$ cat config.mk
export PLATFORM = asap7
export DESIGN_NAME = tilemap_write_scheduler
export DESIGN_NICKNAME = d
export VERILOG_FILES = /design/src/rtl/tilemap_write_scheduler_pkg.sv /design/src/rtl/tilemap_write_scheduler_fifo.sv /design/src/rtl/tilemap_write_scheduler.sv
export SDC_FILE = /design/constraint.sdc
export NUM_CORES = 1
export LEC_CHECK = 0
export BUFFER_PORTS_ARGS = -buffer_cell BUFx2_ASAP7_75t_R
export CORE_MARGIN = 1
export CORE_UTILIZATION = 55
export CORNER = BC
export DETAILED_ROUTE_END_ITERATION = 16
export MAX_ROUTING_LAYER = M5
export PLACE_DENSITY = 0.78
export SYNTH_ARGS = -nofsm -noshare
export SYNTH_HDL_FRONTEND = slang
export SYNTH_HIERARCHICAL = 1
export SYNTH_MINIMUM_KEEP_SIZE = 0
export SYNTH_SLANG_ARGS = --single-unit
$ cat constraint.sdc
# times in ps, capacitances in fF
create_clock -name i_clk -period 340 [get_ports i_clk]
set_clock_uncertainty 20 [all_clocks]
set_input_delay 68 -clock i_clk [delete_from_list [all_inputs] [get_ports i_clk]]
set_output_delay 68 -clock i_clk [all_outputs]
set_load 10 [all_outputs]
$ cat src/rtl/tilemap_write_scheduler_pkg.sv
// Shared types and constants for the tile-map write scheduler.
package tilemap_write_scheduler_pkg;

  localparam int TILE_ADDR_W        = 5;
  localparam int TILE_DATA_W        = 8;
  localparam int LINE_W             = 9;
  localparam int DEFAULT_V_ACTIVE   = 272;
  localparam int DEFAULT_FIFO_DEPTH = 8;
  localparam int DEFAULT_TILE_COUNT = 32;
  localparam int ENTRY_W            = TILE_ADDR_W + TILE_DATA_W;

  typedef enum logic [1:0] {
    ST_IDLE  = 2'd0,
    ST_DRAIN = 2'd1,
    ST_CLEAR = 2'd2
  } sched_state_t;

  typedef struct packed {
    logic [TILE_ADDR_W-1:0] address;
    logic [TILE_DATA_W-1:0] data;
  } tile_write_t;

  // Builds a buffered write entry from a requester's address and tile code.
  function automatic tile_write_t packWrite(input logic [TILE_ADDR_W-1:0] address,
                                            input logic [TILE_DATA_W-1:0] data);
    tile_write_t entry;
    entry.address = address;
    entry.data    = data;
    return entry;
  endfunction

endpackage

$ cat src/rtl/tilemap_write_scheduler_fifo.sv
// Show-ahead synchronous FIFO buffering tile writes until vertical blank.
module tile_write_fifo
  import tilemap_write_scheduler_pkg::*;
#(
  parameter int DEPTH = DEFAULT_FIFO_DEPTH,
  parameter int WIDTH = ENTRY_W
) (
  input  logic                    i_clk,
  input  logic                    i_rst,
  input  logic                    i_push,
  input  logic [WIDTH-1:0]        i_data,
  input  logic                    i_pop,
  output logic [WIDTH-1:0]        o_data,
  output logic                    o_full,
  output logic                    o_empty,
  output logic [$clog2(DEPTH):0]  o_count
);

  localparam int AW = $clog2(DEPTH);
  localparam int CW = AW + 1;

  logic [WIDTH-1:0] r_mem [DEPTH];
  logic [AW-1:0]    r_wrPtr;
  logic [AW-1:0]    r_rdPtr;
  logic [CW-1:0]    r_count;
  logic             w_doPush;
  logic             w_doPop;

  assign o_full   = (r_count == CW'(DEPTH));
  assign o_empty  = (r_count == '0);
  assign w_doPush = i_push & ~o_full;
  assign w_doPop  = i_pop & ~o_empty;
  assign o_data   = r_mem[r_rdPtr];
  assign o_count  = r_count;

  // Storage array; contents need no reset because count gates every read.
  always_ff @(posedge i_clk) begin
    if (w_doPush) begin
      r_mem[r_wrPtr] <= i_data;
    end
  end

  // Pointers wrap naturally since the depth is a power of two.
  always_ff @(posedge i_clk or posedge i_rst) begin
    if (i_rst) begin
      r_wrPtr <= '0;
      r_rdPtr <= '0;
      r_count <= '0;
    end else begin
      if (w_doPush) begin
        r_wrPtr <= r_wrPtr + AW'(1);
      end
      if (w_doPop) begin
        r_rdPtr <= r_rdPtr + AW'(1);
      end
      case ({w_doPush, w_doPop})
        2'b10:   r_count <= r_count + CW'(1);
        2'b01:   r_count <= r_count - CW'(1);
        default: r_count <= r_count;
      endcase
    end
  end

endmodule

$ cat src/rtl/tilemap_write_scheduler.sv
// Buffers tile writes from two requesters and commits them to the tile RAM
// only during vertical blank, with an optional whole-map clear first.
module tilemap_write_scheduler
  import tilemap_write_scheduler_pkg::*;
#(
  parameter int         FIFO_DEPTH = DEFAULT_FIFO_DEPTH,
  parameter int         V_ACTIVE   = DEFAULT_V_ACTIVE,
  parameter int         TILE_COUNT = DEFAULT_TILE_COUNT,
  parameter logic [7:0] CLEAR_TILE = 8'h00
) (
  input  logic                   i_clk,
  input  logic                   i_rst,
  input  logic [LINE_W-1:0]      i_y,
  input  logic                   i_req0_valid,
  input  logic [TILE_ADDR_W-1:0] i_req0_address,
  input  logic [TILE_DATA_W-1:0] i_req0_data,
  output logic                   o_req0_ready,
  input  logic                   i_req1_valid,
  input  logic [TILE_ADDR_W-1:0] i_req1_address,
  input  logic [TILE_DATA_W-1:0] i_req1_data,
  output logic                   o_req1_ready,
  input  logic                   i_clear,
  output logic [TILE_ADDR_W-1:0] o_ram_address,
  output logic [TILE_DATA_W-1:0] o_ram_data,
  output logic                   o_ram_wren,
  output logic                   o_frame_tick,
  output logic                   o_busy
);

  localparam logic [LINE_W-1:0]      BLANK_LINE      = LINE_W'(V_ACTIVE);
  localparam logic [TILE_ADDR_W-1:0] LAST_CLEAR_ADDR = TILE_ADDR_W'(TILE_COUNT - 1);
  localparam int                     CW              = $clog2(FIFO_DEPTH) + 1;

  sched_state_t           r_state;
  logic [TILE_ADDR_W-1:0] r_clearAddr;
  logic                   r_clearPending;
  logic                   r_lastGrant;
  logic                   r_blankQ;
  logic                   r_frameTick;
  logic [TILE_ADDR_W-1:0] r_ramAddress;
  logic [TILE_DATA_W-1:0] r_ramData;
  logic                   r_ramWren;

  logic                   w_blank;
  logic                   w_bothValid;
  logic                   w_ready0;
  logic                   w_ready1;
  logic                   w_push0;
  logic                   w_push1;
  logic                   w_push;
  tile_write_t            w_pushEntry;
  tile_write_t            w_headEntry;
  logic                   w_pop;
  logic                   w_full;
  logic                   w_empty;
  logic [CW-1:0]          w_count;

  assign w_blank = (i_y >= BLANK_LINE);

  // A requester loses only when both want the slot and it was served last.
  assign w_bothValid = i_req0_valid & i_req1_valid;
  assign w_ready0    = ~i_rst & ~w_full & ~(w_bothValid & ~r_lastGrant);
  assign w_ready1    = ~i_rst & ~w_full & ~(w_bothValid & r_lastGrant);
  assign w_push0     = i_req0_valid & w_ready0;
  assign w_push1     = i_req1_valid & w_ready1;
  assign w_push      = w_push0 | w_push1;
  assign w_pushEntry = w_push1 ? packWrite(i_req1_address, i_req1_data)
                               : packWrite(i_req0_address, i_req0_data);

  assign w_pop = (r_state == ST_DRAIN) & w_blank & ~w_empty;

  tile_write_fifo #(
    .DEPTH (FIFO_DEPTH),
    .WIDTH ($bits(tile_write_t))
  ) u_fifo (
    .i_clk   (i_clk),
    .i_rst   (i_rst),
    .i_push  (w_push),
    .i_data  (w_pushEntry),
    .i_pop   (w_pop),
    .o_data  (w_headEntry),
    .o_full  (w_full),
    .o_empty (w_empty),
    .o_count (w_count)
  );

  // Remember who was served so the other requester wins the next tie.
  always_ff @(posedge i_clk or posedge i_rst) begin
    if (i_rst) begin
      r_lastGrant <= 1'b1;
    end else if (w_push0) begin
      r_lastGrant <= 1'b0;
    end else if (w_push1) begin
      r_lastGrant <= 1'b1;
    end
  end

  // Rising edge of blank gives one game-timing tick per frame.
  always_ff @(posedge i_clk or posedge i_rst) begin
    if (i_rst) begin
      r_blankQ    <= 1'b0;
      r_frameTick <= 1'b0;
    end else begin
      r_blankQ    <= w_blank;
      r_frameTick <= w_blank & ~r_blankQ;
    end
  end

  // Commit sequencer: clear first, then drain, and only ever while blanking.
  always_ff @(posedge i_clk or posedge i_rst) begin
    if (i_rst) begin
      r_state        <= ST_IDLE;
      r_clearAddr    <= '0;
      r_clearPending <= 1'b0;
      r_ramAddress   <= '0;
      r_ramData      <= '0;
      r_ramWren      <= 1'b0;
    end else begin
      r_ramWren <= 1'b0;
      if (i_clear && (r_state != ST_CLEAR)) begin
        r_clearPending <= 1'b1;
      end
      unique case (r_state)
        ST_IDLE: begin
          if (w_blank && r_clearPending) begin
            r_state        <= ST_CLEAR;
            r_clearAddr    <= '0;
            r_clearPending <= 1'b0;
          end else if (w_blank && !w_empty) begin
            r_state <= ST_DRAIN;
          end
        end
        ST_CLEAR: begin
          if (w_blank) begin
            r_ramWren    <= 1'b1;
            r_ramAddress <= r_clearAddr;
            r_ramData    <= CLEAR_TILE;
            if (r_clearAddr == LAST_CLEAR_ADDR) begin
              r_state <= w_empty ? ST_IDLE : ST_DRAIN;
            end else begin
              r_clearAddr <= r_clearAddr + TILE_ADDR_W'(1);
            end
          end
        end
        ST_DRAIN: begin
          if (w_pop) begin
            r_ramWren    <= 1'b1;
            r_ramAddress <= w_headEntry.address;
            r_ramData    <= w_headEntry.data;
          end else begin
            r_state <= ST_IDLE;
          end
        end
        default: begin
          r_state <= ST_IDLE;
        end
      endcase
    end
  end

  assign o_req0_ready  = w_ready0;
  assign o_req1_ready  = w_ready1;
  assign o_ram_address = r_ramAddress;
  assign o_ram_data    = r_ramData;
  assign o_ram_wren    = r_ramWren;
  assign o_frame_tick  = r_frameTick;
  assign o_busy        = (w_count != '0) | r_clearPending | (r_state == ST_CLEAR);

endmodule

==> Yosys cells after proc, flatten, opt, wreduce, memory -nomap -nowiden <==
Memories as Yosys holds them, arrays and structs flattened.
Cells that the tools add are included.
{ "totals": {"ram_bits": 104, "register_bits": 35, "elab_cells": 99, "output_inout_bits": 18, "mem_count": 1} }
{ "classes": {"eq_ne": 14, "magnitude_cmp": 1, "addsub": 5, "mux": 29, "bitwise_logic": 23, "n_reduce_logical": 14} }
{ "mem_list": {"columns": ["memory", "depth", "width", "rd", "rd_clocked_by_memory_dff", "write_ports", "line_no", "rtl"], "rows": [
  ["u_fifo.r_mem", 8, 13, 1, 0, 1, "tilemap_write_scheduler_fifo.sv:22", "logic [WIDTH-1:0] r_mem [DEPTH];"]
]} }
{ "op_table": {"columns": ["cell", "n"], "rows": [
  ["5-bit two-way mux", 5],
  ["5-bit case mux with 2 select lines", 2],
  ["8-bit two-way mux", 2],
  ["8-bit case mux with 2 select lines", 1],
  ["1-bit AND", 13],
  ["13-bit two-way mux", 1],
  ["2-bit != test, second input constant", 6],
  ["1-bit two-way mux", 10],
  ["2-bit two-way mux", 5],
  ["9-bit greater-or-equal comparator, second input constant", 1],
  ["4-bit case mux with 2 select lines", 1],
  ["4-bit AND reduction", 2],
  ["2-bit nonzero test", 4],
  ["1-bit NOT", 7],
  ["3-bit by 1-bit adder with 3-bit output, second input constant", 2],
  ["2-bit case mux with 3 select lines", 1],
  ["5-bit by 1-bit adder with 5-bit output, second input constant", 1],
  ["5-bit equality test, second input constant", 1],
  ["4-bit by 1-bit adder with 4-bit output, second input constant", 1],
  ["2-bit by 1-bit equality test with 1-bit output, second input constant", 2],
  ["2-bit equality test, second input constant", 2],
  ["4-bit equality test, second input constant", 1],
  ["4-bit logical NOT", 1],
  ["4-bit nonzero test", 1],
  ["other kinds (9)", 13]
]} }

==> Logic depth before layout (Yosys ltp) <==
Gate-level depths: netlist of the first run.
{ "depth": {"ltp_word": 9, "depth_mapped": 16} }

==> Hierarchy <==
Netlist of the first run, hierarchy kept.
{ "modules_own_cells": {"columns": ["module", "area_per_inst_um2", "cells_per_inst", "instances", "seq_area_each_um2"], "rows": [
  ["tile_write_fifo", 82.348, 667, 1, 34.117],
  ["tilemap_write_scheduler", 23.226, 179, 1, 9.477]
]} }

==> Worst setup path before layout of the first run <==
OpenSTA, ideal clock, no wires.
{ "synth_path": {"path_kind": "register to register", "from": "reg u_fifo.r_count[0], in the netlist u_fifo/o_count[0]", "to": "reg u_fifo.r_count[1], in the netlist u_fifo/o_count[1]", "path_slack_ps": -41.5, "path_buffers": 2, "arrival_time_ps": 346.7, "path_stages_with_launch": 15, "period_less_slack_ps": 381.5, "required_ps": 305.2, "cell_sequence": "DFFASRHQNx1 AND3x1 AND2x2 NOR2x1 OA211x2 BUFx2 AO21x1 BUFx4f INVx1 AO21x1 AND2x2 FAx1 INVx1 AND5x1 AO221x2"} }
{ "synth_between": {"elab_chain_cells": 9, "word_cells_on_any_way": 19, "classes_between": "2 x add/sub; 3 x eq/ne; 1 x mux; 11 x bitwise; 2 x reduce/logical"} }
{ "synth_rtl": {"columns": ["element", "line_no", "rtl"], "rows": [
  ["start: declaration", "tilemap_write_scheduler_fifo.sv:25", "logic [CW-1:0] r_count;"],
  ["start signal: assignment", "tilemap_write_scheduler_fifo.sv:57", "2'b10: r_count <= r_count + CW'(1);"],
  ["start signal: assignment", "tilemap_write_scheduler_fifo.sv:58", "2'b01: r_count <= r_count - CW'(1);"],
  ["start signal: assignment", "tilemap_write_scheduler_fifo.sv:59", "default: r_count <= r_count;"],
  ["4-bit equality test *", "tilemap_write_scheduler_fifo.sv:29", "assign o_full = (r_count == CW'(DEPTH));"],
  ["via w_full", "tilemap_write_scheduler.sv:54", "logic w_full;"],
  ["1-bit NOT *", "tilemap_write_scheduler.sv:62, tilemap_write_scheduler.sv:63", null],
  ["1-bit AND *", "tilemap_write_scheduler.sv:62, tilemap_write_scheduler.sv:63", null],
  ["1-bit AND, on equally long branches", "tilemap_write_scheduler.sv:62, tilemap_write_scheduler.sv:63", null],
  ["1-bit AND, on equally long branches", "tilemap_write_scheduler.sv:64, tilemap_write_scheduler.sv:65", null],
  ["1-bit bitwise OR *", "tilemap_write_scheduler.sv:66", "assign w_push = w_push0 | w_push1;"],
  ["via w_push", "tilemap_write_scheduler.sv:50", "logic w_push;"],
  ["1-bit AND *", "tilemap_write_scheduler_fifo.sv:31", "assign w_doPush = i_push & ~o_full;"],
  ["2-bit by 1-bit equality test with 1-bit output or 2-bit equality test (tied branches)", "tilemap_write_scheduler_fifo.sv:56", "case ({w_doPush, w_doPop})"],
  ["4-bit case mux with 2 select lines or 2-bit nonzero test (tied branches)", null, null]
]} }
The timed path passes the listed nets; every way through them passes the cells marked *.
A chain may end at the register's enable or synchronous reset.

==> Worst setup path after layout of the first run <==
{ "layout_path": {"from": "reg r_state[1]", "to": "out o_busy"} }
{ "layout_between": {"elab_chain_cells": 2} }
{ "layout_rtl": {"columns": ["element", "line_no", "rtl"], "rows": [
  ["start: declaration", "tilemap_write_scheduler.sv:34", "sched_state_t r_state;"],
  ["start signal: assignment", "tilemap_write_scheduler.sv:139", "r_state <= w_empty ? ST_IDLE : ST_DRAIN;"],
  ["2-bit equality test", "tilemap_write_scheduler.sv:167", "assign o_busy = (w_count != '0) | r_clearPending | (r_state == ST_CLEAR);"],
  ["1-bit bitwise OR", "tilemap_write_scheduler.sv:167", null],
  ["end: declaration", "tilemap_write_scheduler.sv:27", "output logic o_busy"]
]} }
No other way between the ends.

==> flow_metrics.py, run 1 <==
metrics = {
    "run_status": {
        "status": "finished, final reports clean",
    },
    "global_routing": {
        "grt_usage": 0.128,
        "gr-total-overflow": 0,
        "grt_pass1_wl_um": 3170,
        "grt_pass1_vias": 6576,
        "grt_max_degree": 41,
    },
    "routing": {
        "drcViolationCount": 0,
        "wl_per_cell_um": 1.91,
        "drtIter0Drc": 173,
        "via_per_inst": 7.09,
        "firstDrtPassIters": 4,
        "via_count": 7350,
        "routed_wl_um": 1980,
        "antenna_left": 0,
    },
    "placement": {
        "dp.final_hpwl_um": 1380,
        "port-buffer-count": 53,
        "dp_cells": 1002,
        "gp_congestion": 0.623,
    },
    "yosys": {
        "synth_area_leader_cell": "DFFHQNx1",
        "netlist.area_leader.share": 0.287,
        "synth_area_leaders": "DFFHQNx1 (29%), DFFASRHQNx1 (13%), AO21x1 (7.4%), AND3x1 (7.3%), NAND2x1 (6.6%)",
        "synth_cell_types": 37,
        "synthArstFlopShare": 0.252,
        "synthCells": 846,
        "synth_ff_type": "DFFHQNx1",
        "syn_avg_cell_area_um2": 0.125,
        "synthesis.area_um2": 106,
        "ys_ff_latch": 139,
        "synth_seq_area_share": 0.413,
        "yosys_warnings": 33,
    },
    "cells_and_area": {
        "num-nets-final": 963,
        "register_area_um2": 43.6,
        "n_fill_cell": 1013,
        "instances_no_fill": 1037,
        "finish.utilization": 0.617,
        "area_growth_pct": 11.3,
        "multi_input_area_um2": 50.4,
        "drive_gt1_frac": 0.290,
        "diodes": 0,
    },
    "timing": {
        "fin_hold_ws_ps": 3.87,
        "period_needed_ps": 323,
        "worst_pin_slew_ps": 168,
        "finalCritPeriodShare": 0.950,
        "rsz0062_at_grt": "no",
        "setup_viol": 0,
        "hold_viol": 0,
        "drv_slew": 0,
        "max_clock_freq_ghz": 3.09,
        "slew-limit-headroom": 0.474,
    },
    "floorplanning": {
        "die_h_um": 15.9,
        "ioPinCount": 58,
        "core_area_um2": 190,
        "initial_core_util": 0.555,
        "die_x_um": 15.9,
        "floorplan.die_area_um2": 251,
        "rows": 51,
    },
    "cts": {
        "cts.path.max_buffers": 2,
        "clock-sinks": 139,
        "numCtsBuffers": 17,
        "clockRootBuffer": "BUFx4",
        "cts_tree": "done",
        "clk-insertion-delay-late_ps": 62,
        "cts-resized-gates": 0,
        "clkTransAtPathRegs_ps": 12,
        "h-tree-depth": 4,
    },
    "worst_setup_path": {
        "startpoint_type": "flop",
        "cp.required_ps": 252,
        "r2r-start": "u_fifo/o_count[0]$_DFFE_PP0P_",
        "rrSetupSlack_ps": 20,
        "crit_fanout": 22,
        "slowest_delay_ps": 59,
        "endpoint_kind": "output pin",
        "r2r-end": "u_fifo/o_count[1]$_DFFE_PP0P_",
        "rr_worst_depth": 12,
        "cp_data_arrival_time_ps": 235,
        "crit_chain": "INVx2 -> BUFx3 -> AND2x2 -> OR3x1 -> BUFx2",
        "crit_slowest_cell": "DFFASRHQNx1",
        "path_class": "reg2out",
    },
    "run": {
        "max-cap-violations": 0,
    },
    "power_and_ir_drop": {
        "internal_power_mw": 2.42,
        "p_clk_frac": 0.202,
        "pwr-share-comb": 0.452,
        "netSwitchingFraction": 0.349,
        "switchingPower_mw": 1.30,
        "powerDensity_mw_per_mm2": 31600,
        "p_seq_frac": 0.346,
        "ir_drop_uv": 8360,
        "p_leak_nw": 69.7,
    },
    "min_path": {
        "min_path_type": "in2async",
    },
}
-- repair_timing --
item,CTS,global route
setup buffers,0,0
hold buffers,2,1
hold endpoints to repair,2,1
-- sequential cells by signal, indices dropped and copies added (netlist names) --
signal,flops
u_fifo/r_mem,104
u_fifo/r_rdPtr,3
r_blankQ,1
r_lastGrant,1
r_state,2
o_ram_wren,1
r_clearAddr,5
u_fifo/r_wrPtr,3
o_frame_tick,1
u_fifo/o_count,4
o_ram_data,8
o_ram_address,5
r_clearPending,1
-- synthesized netlist by cell type (all sizes together), types with 4 or more instances --
master,n
OA211,56
XNOR2,8
DFFHQN,104
OR3,40
AND4,7
AO21,109
AO221,8
AND2,35
DFFASRHQN,35
INV,125
NAND2,81
BUF,63
NOR2,17
OAI21,16
AND3,88
OR4,4
OR5,9
OA21,24
-- per-layer routing --
| layer | share of wire | GRT usage | vias to the layer above | wire [um] |
|---|---|---|---|---|
| M7 | 0 | - | - | 0 |
| M6 | 0 | - | 0 | 0 |
| M5 | 0.013 | 0.0226 | 0 | 25 |
| M4 | 0.094 | 0.0254 | 28 | 185 |
| M3 | 0.49 | 0.193 | 397 | 964 |
| M2 | 0.41 | 0.240 | 3972 | 803 |
| M1 | - | - | 2953 | - |
-- cells by family after synthesis --
family,Yosys count,synth area share
flip-flops,139,0.413
other,2,0.000829
AO/OA/AOI/OAI,221,0.218
adder cells (fa/ha/maj),1,0.00193
buffers and inverters,188,0.109
XOR/XNOR,8,0.0122
AND/OR/NAND/NOR,287,0.245
-- power groups by stage --
stage | logic [mW] | clock network (mW) | registers, mW
6_report | 1.68 | 0.751 | 1.29
3_5_place_dp | 1.66 | 0 | 1.30
3_3_place_gp | 1.65 | 0 | 1.30
5_1_grt | 1.75 | 0.774 | 1.30
2_1_floorplan | 1.56 | 0 | 1.29
4_1_cts | 1.67 | 0.754 | 1.29
-- worst max-delay path: cells and delay by family, from the launching register on --
family / cells / cell delay (ps)
buffers and inverters: 3 / 60
DFF: 1 / 59
and+or+nand+nor: 2 / 51
-- cell type report --
| class | instances | area share |
|---|---|---|
| clock buffers | 26 | 0.0498 |
| clock inverters | 6 | 0.00372 |
| inverters | 125 | 0.0472 |
| multi-input cells | 517 | 0.429 |
| flip-flops and latches | 139 | 0.371 |
| well taps | 102 | 0.0253 |
| tie cells | 35 | 0.0130 |
| repair buffers | 87 | 0.0608 |
-- cell usage in the layout, fill, tap and decap left out, types with 4 or more instances in the layout --
cell type,synthesis,layout
AND2x2,35,35
AND3x1,88,88
AND4x1,6,6
AO21x1,89,89
AO21x2,20,20
AO221x1,7,7
BUFx10,0,16
BUFx2,36,58
BUFx24,0,4
BUFx3,16,25
BUFx6f,4,6
DFFASRHQNx1,35,35
DFFHQNx1,104,104
INVx1,123,123
INVx3,0,4
NAND2x1,80,80
NOR2x1,17,17
OA211x2,56,56
OA21x2,24,24
OAI21x1,16,16
OR3x1,40,40
OR4x1,4,4
OR5x1,9,9
TIEHIx1,2,35
XNOR2x2,8,8
-- stage by stage --
step	setup TNS [ps]	area [um2]	power, mW	setup slack (ps)
after floorplan	-34.7	107	2.85	-24.9
after global placement	0	111	2.95	22.2
after detailed placement	0	111	2.97	19.8
after CTS	0	117	3.71	16.2
after global routing	0	117	3.82	11.0
final	0	117	3.71	16.9
-- how the worst max path moves through the flow --
stage	slack [ps]	cells past startpoint	endpoint	startpoint
after detailed placement	20	12	u_fifo/o_count[1]$_DFFE_PP0P_	i_y[5]
final	17	5	o_busy	r_state[1]$_DFFE_PP0P_
after global placement	22	11	u_fifo/o_count[1]$_DFFE_PP0P_	i_rst
after floorplan	-25	14	u_fifo/o_count[1]$_DFFE_PP0P_	u_fifo/o_count[0]$_DFFE_PP0P_
after CTS	16	5	o_busy	r_state[1]$_DFFE_PP0P_
after global routing	11	5	o_busy	r_state[1]$_DFFE_PP0P_
Power figures use the tool's default switching activity.
==> run 2: changes to the inputs <==
--- a/config.mk
+++ b/config.mk
@@ -12,6 +12,7 @@
 export DETAILED_ROUTE_END_ITERATION = 16
 export MAX_ROUTING_LAYER = M5
 export PLACE_DENSITY = 0.78
+export RECOVER_POWER = 25
 export SYNTH_ARGS = -nofsm -noshare
 export SYNTH_HDL_FRONTEND = slang
 export SYNTH_HIERARCHICAL = 1
==> flow_metrics.py, run 2 (synthesized netlist as in run 1, its figures left out) <==
metrics = {
    "run_status": {
        "status": "finished, final reports clean",
    },
    "cells_and_area": {
        "diodes": 0,
        "regMostFlops": "u_fifo/r_mem",
        "drive_gt1_frac": 0.290,
        "largest_register_ffs": 104,
        "num-nets-final": 963,
        "area_growth_pct": 11.2,
        "mostFrequentLayoutCells": "INVx1 (123), DFFHQNx1 (104), AO21x1 (89), AND3x1 (88), NAND2x1 (80)",
        "final_common_cell": "INVx1",
    },
    "floorplanning": {
        "die_x_um": 15.9,
        "initial_core_util": 0.555,
        "ioPinCount": 58,
        "rows": 51,
        "core_area_um2": 190,
        "die_h_um": 15.9,
        "floorplan.die_area_um2": 251,
    },
    "power_and_ir_drop": {
        "p_total_mw": 3.71,
        "p_leak_nw": 69.6,
        "ir_drop_uv": 8360,
        "powerDensity_mw_per_mm2": 31600,
    },
    "routing": {
        "routed_wl_um": 1980,
        "wl_per_cell_um": 1.91,
        "drtIter0Drc": 171,
        "via_count": 7352,
        "antenna_left": 0,
        "via_per_inst": 7.09,
        "drcViolationCount": 0,
        "firstDrtPassIters": 4,
    },
    "timing": {
        "slew-limit-headroom": 0.471,
        "hold_viol": 0,
        "worst_pin_slew_ps": 169,
        "rsz0062_at_grt": "no",
        "finalSetupTns_ps": 0,
        "setup_viol": 0,
        "drv_slew": 0,
        "finalCritPeriodShare": 0.952,
        "period_needed_ps": 324,
        "max_clock_freq_ghz": 3.09,
    },
    "worst_setup_path": {
        "rrSetupSlack_ps": 20,
        "r2r-start": "u_fifo/o_count[0]$_DFFE_PP0P_",
        "slowest_delay_ps": 59,
        "r2r-end": "u_fifo/o_count[1]$_DFFE_PP0P_",
        "startpoint_type": "flop",
        "crit_chain": "INVx2 -> BUFx3 -> AND2x2 -> OR3x1 -> BUFx2",
        "rr_worst_depth": 12,
        "cp.required_ps": 252,
        "cp_data_arrival_time_ps": 236,
        "crit_slowest_cell": "DFFASRHQNx1",
        "endpoint_kind": "output pin",
        "crit_fanout": 22,
        "path_class": "reg2out",
    },
    "cts": {
        "numCtsBuffers": 17,
        "h-tree-depth": 4,
        "cts-resized-gates": 0,
        "cts.path.max_buffers": 2,
        "clock-sinks": 139,
        "clkTransAtPathRegs_ps": 12,
        "cts_tree": "done",
        "clk-insertion-delay-late_ps": 62,
        "clockRootBuffer": "BUFx4",
    },
    "global_routing": {
        "grt_usage": 0.128,
        "grt_max_degree": 41,
        "gr-total-overflow": 0,
        "grt_pass1_wl_um": 3170,
        "grt_pass1_vias": 6576,
    },
    "run": {
        "max-cap-violations": 0,
    },
    "placement": {
        "gp_congestion": 0.623,
        "port-buffer-count": 53,
        "dp.final_hpwl_um": 1380,
    },
    "min_path": {
        "min_path_type": "in2async",
    },
}
==> run 2: changes by cell type in the layout (fill, tap and decap cells not counted) <==
| cell | before | now |
|---|---|---|
| BUFx2 | 58 | 61 |
| BUFx3 | 25 | 22 |
==> run 2: power breakdown <==
part	switching (mW)	internal [mW]
Sequential	0.180	1.11
Combinational	0.863	0.815
Clock	0.255	0.496
==> run 2: timing repair <==
action | 4_1_cts | 5_1_grt
endpoints found under the hold margin | 2 | 1
setup buffers | 0 | 0
hold buffers | 2 | 1
==> run 2: worst max path at each step <==
stage                                             start                            end  slack, ps  cells after the start
after global placement                            i_rst  u_fifo/o_count[1]$_DFFE_PP0P_         22                     11
after floorplan           u_fifo/o_count[0]$_DFFE_PP0P_  u_fifo/o_count[1]$_DFFE_PP0P_        -25                     14
final                            r_state[1]$_DFFE_PP0P_                         o_busy         16                      5
after detailed placement                         i_y[5]  u_fifo/o_count[1]$_DFFE_PP0P_         20                     12
after global routing             r_state[1]$_DFFE_PP0P_                         o_busy         11                      5
after CTS                        r_state[1]$_DFFE_PP0P_                         o_busy         16                      5
==> run 2: through the flow <==
step / util / std cells / area (um2) / setup slack (ps) / hold slack (ps)
3_5_place_dp: 0.583 / 1002 / 111 / 19.8 / 17.1
3_3_place_gp: 0.583 / 1002 / 111 / 22.2 / 17.1
2_1_floorplan: - / 879 / 107 / -24.9 / 15.7
5_1_grt: 0.617 / 1037 / 117 / 10.9 / 1.30
4_1_cts: 0.617 / 1036 / 117 / 16.2 / 0.229
6_report: 0.617 / 1037 / 117 / 16.4 / 3.88
==> run 2: final cells by class <==
cell class                      instances  area (um2)
Clock inverter                          6       0.437
Sequential cell                       139        43.6
Multi-Input combinational cell        517        50.4
Tap cell                              102        2.97
Clock buffer                           26        5.85
Tie cell                               35        1.53
Inverter                              125        5.54
Fill cell                            1011        72.9
Timing Repair Buffer                   87        7.10
==> run 2: layer usage <==
layer / wire (um) / share of wire / track usage
M2: 804 / 0.41 / 0.240
M3: 964 / 0.49 / 0.193
M4: 182 / 0.092 / 0.0254
M5: 26 / 0.013 / 0.0226
M6: 0 / 0 / -
M7: 0 / 0 / -
==> run 2: worst max-delay path: cells and delay by family (launching register included) <==
kind | cells | cell delay (ps)
simple gates | 2 | 51
buf+inv | 3 | 60
flops | 1 | 59
==> run 3: changes to the inputs <==
--- a/config.mk
+++ b/config.mk
@@ -10,6 +10,7 @@
 export CORE_UTILIZATION = 55
 export CORNER = BC
 export DETAILED_ROUTE_END_ITERATION = 16
+export HOLD_SLACK_MARGIN = 8.0
 export MAX_ROUTING_LAYER = M5
 export PLACE_DENSITY = 0.78
 export RECOVER_POWER = 25
==> flow_metrics.py, run 3 (synthesized netlist as in run 1, its figures left out) <==
metrics = {
    "run_status": {
        "status": "finished, final reports clean",
    },
    "cts": {
        "clkTransAtPathRegs_ps": 11,
        "h-tree-depth": 4,
        "cts-resized-gates": 0,
        "clockRootBuffer": "BUFx4",
        "numCtsBuffers": 17,
        "clock-sinks": 139,
        "clk-insertion-delay-late_ps": 62,
        "cts.path.max_buffers": 2,
        "cts_setup_buffers": 0,
        "cts_tree": "done",
        "cts_hold_buf": 5,
    },
    "worst_setup_path": {
        "path_buf_inv": 3,
        "cp.required_ps": 252,
        "crit_chain": "INVx2 -> BUFx3 -> AND2x2 -> OR3x1 -> BUFx2",
        "cp_data_arrival_time_ps": 236,
        "crit_family": "buffers and inverters",
        "startpoint_type": "flop",
        "endpoint_kind": "output pin",
        "crit_fanout": 22,
        "crit_slowest_cell": "DFFASRHQNx1",
        "slowest_delay_ps": 59,
        "path_class": "reg2out",
    },
    "routing": {
        "wl_per_cell_um": 1.90,
        "drcViolationCount": 0,
        "antenna_left": 0,
        "firstDrtPassIters": 4,
        "routed_wl_um": 1980,
        "drtIter0Drc": 165,
        "via_per_inst": 7.06,
        "via_count": 7340,
    },
    "timing": {
        "setup_viol": 0,
        "slew-limit-headroom": 0.481,
        "finalSetupTns_ps": 0,
        "finalCritPeriodShare": 0.952,
        "period_needed_ps": 324,
        "rsz0062_at_grt": "no",
        "worst_pin_slew_ps": 166,
        "fin_hold_ws_ps": 12.7,
        "max_clock_freq_ghz": 3.09,
        "drv_slew": 0,
        "hold_viol": 0,
    },
    "cells_and_area": {
        "num-nets-final": 965,
        "diodes": 0,
        "final_common_cell": "INVx1",
        "mostFrequentLayoutCells": "INVx1 (123), DFFHQNx1 (104), AO21x1 (89), AND3x1 (88), NAND2x1 (80)",
        "largest_register_ffs": 104,
        "area_growth_pct": 11.4,
        "finish.utilization": 0.618,
        "n_fill_cell": 1014,
        "regMostFlops": "u_fifo/r_mem",
        "drive_gt1_frac": 0.291,
    },
    "global_routing": {
        "gr-total-overflow": 0,
        "grt_pass1_wl_um": 3170,
        "grt_usage": 0.129,
        "top_usage_layer": "M2",
        "m3_usage": 0.194,
        "grt_pass1_vias": 6584,
        "m2_usage": 0.240,
        "grt_max_degree": 41,
        "grt_util_m4": 0.0261,
    },
    "floorplanning": {
        "die_x_um": 15.9,
        "core_area_um2": 190,
        "die_h_um": 15.9,
        "ioPinCount": 58,
        "initial_core_util": 0.555,
        "floorplan.die_area_um2": 251,
        "rows": 51,
    },
    "placement": {
        "dp.final_hpwl_um": 1380,
        "port-buffer-count": 53,
        "gp_congestion": 0.623,
    },
    "run": {
        "max-cap-violations": 0,
    },
    "power_and_ir_drop": {
        "ir_drop_uv": 8340,
        "p_leak_nw": 69.7,
        "powerDensity_mw_per_mm2": 31600,
        "p_total_mw": 3.71,
    },
    "min_path": {
        "min_path_type": "in2reg",
    },
}
==> run 3: cell count changes in the layout (fill, tap and decap cells not counted), sizes merged <==
cell,before,now
BUF,113,115
==> run 3: cell type report <==
| type | count | area (um2) | area share |
|---|---|---|---|
| multi-input cells | 517 | 50.4 | 0.429 |
| inverters | 125 | 5.54 | 0.0471 |
| tie cells | 35 | 1.53 | 0.0130 |
| clock inverters | 6 | 0.437 | 0.00372 |
| repair buffers | 89 | 7.25 | 0.0616 |
| flip-flops and latches | 139 | 43.6 | 0.371 |
| well taps | 102 | 2.97 | 0.0253 |
| clock buffers | 26 | 5.85 | 0.0497 |
==> run 3: path summary, 6_finish.rpt <==
kind,from,end,slack [ps],cells past startpoint
min in group asynchronous,i_rst,u_fifo/r_wrPtr[1]$_DFFE_PP0P_,16,3
hold / removal,i_clear,r_clearPending$_DFF_PP0_,13,4
max in group asynchronous,i_rst,r_lastGrant$_DFFE_PP1P_,203,3
setup / recovery,r_state[1]$_DFFE_PP0P_,o_busy,16,5
setup reg to reg,u_fifo/o_count[0]$_DFFE_PP0P_,u_fifo/o_count[1]$_DFFE_PP0P_,19,12
hold reg to reg,r_blankQ$_DFF_PP0_,o_frame_tick$_DFF_PP0_,18,1
==> run 3: layer usage <==
metal | wire length, um | vias up | part of all wire
M1 | - | 2957 | -
M2 | 797 | 3952 | 0.40
M3 | 961 | 401 | 0.49
M4 | 190 | 30 | 0.096
M5 | 26 | 0 | 0.013
M6 | 0 | 0 | 0
M7 | 0 | - | 0
==> run 3: power by group <==
group	switching, mW	total, mW	leakage (nW)	internal (mW)
clock network	0.255	0.751	5.96	0.496
logic	0.861	1.68	43.6	0.814
registers	0.179	1.29	20.1	1.11
==> run 3: worst min-delay path, cell delays in order <==
cell and delay, ps:
BUFx2 11, BUFx2 12, NAND2x1 9, AOI21x1 7
==> run 3: metrics by stage <==
stage          cells  area [um2]  setup slack (ps)
2_1_floorplan    879         107             -24.9
3_3_place_gp    1002         111              22.2
3_5_place_dp    1002         111              19.8
4_1_cts         1039         118              16.2
5_1_grt         1039         118              10.9
6_report        1039         118              16.4
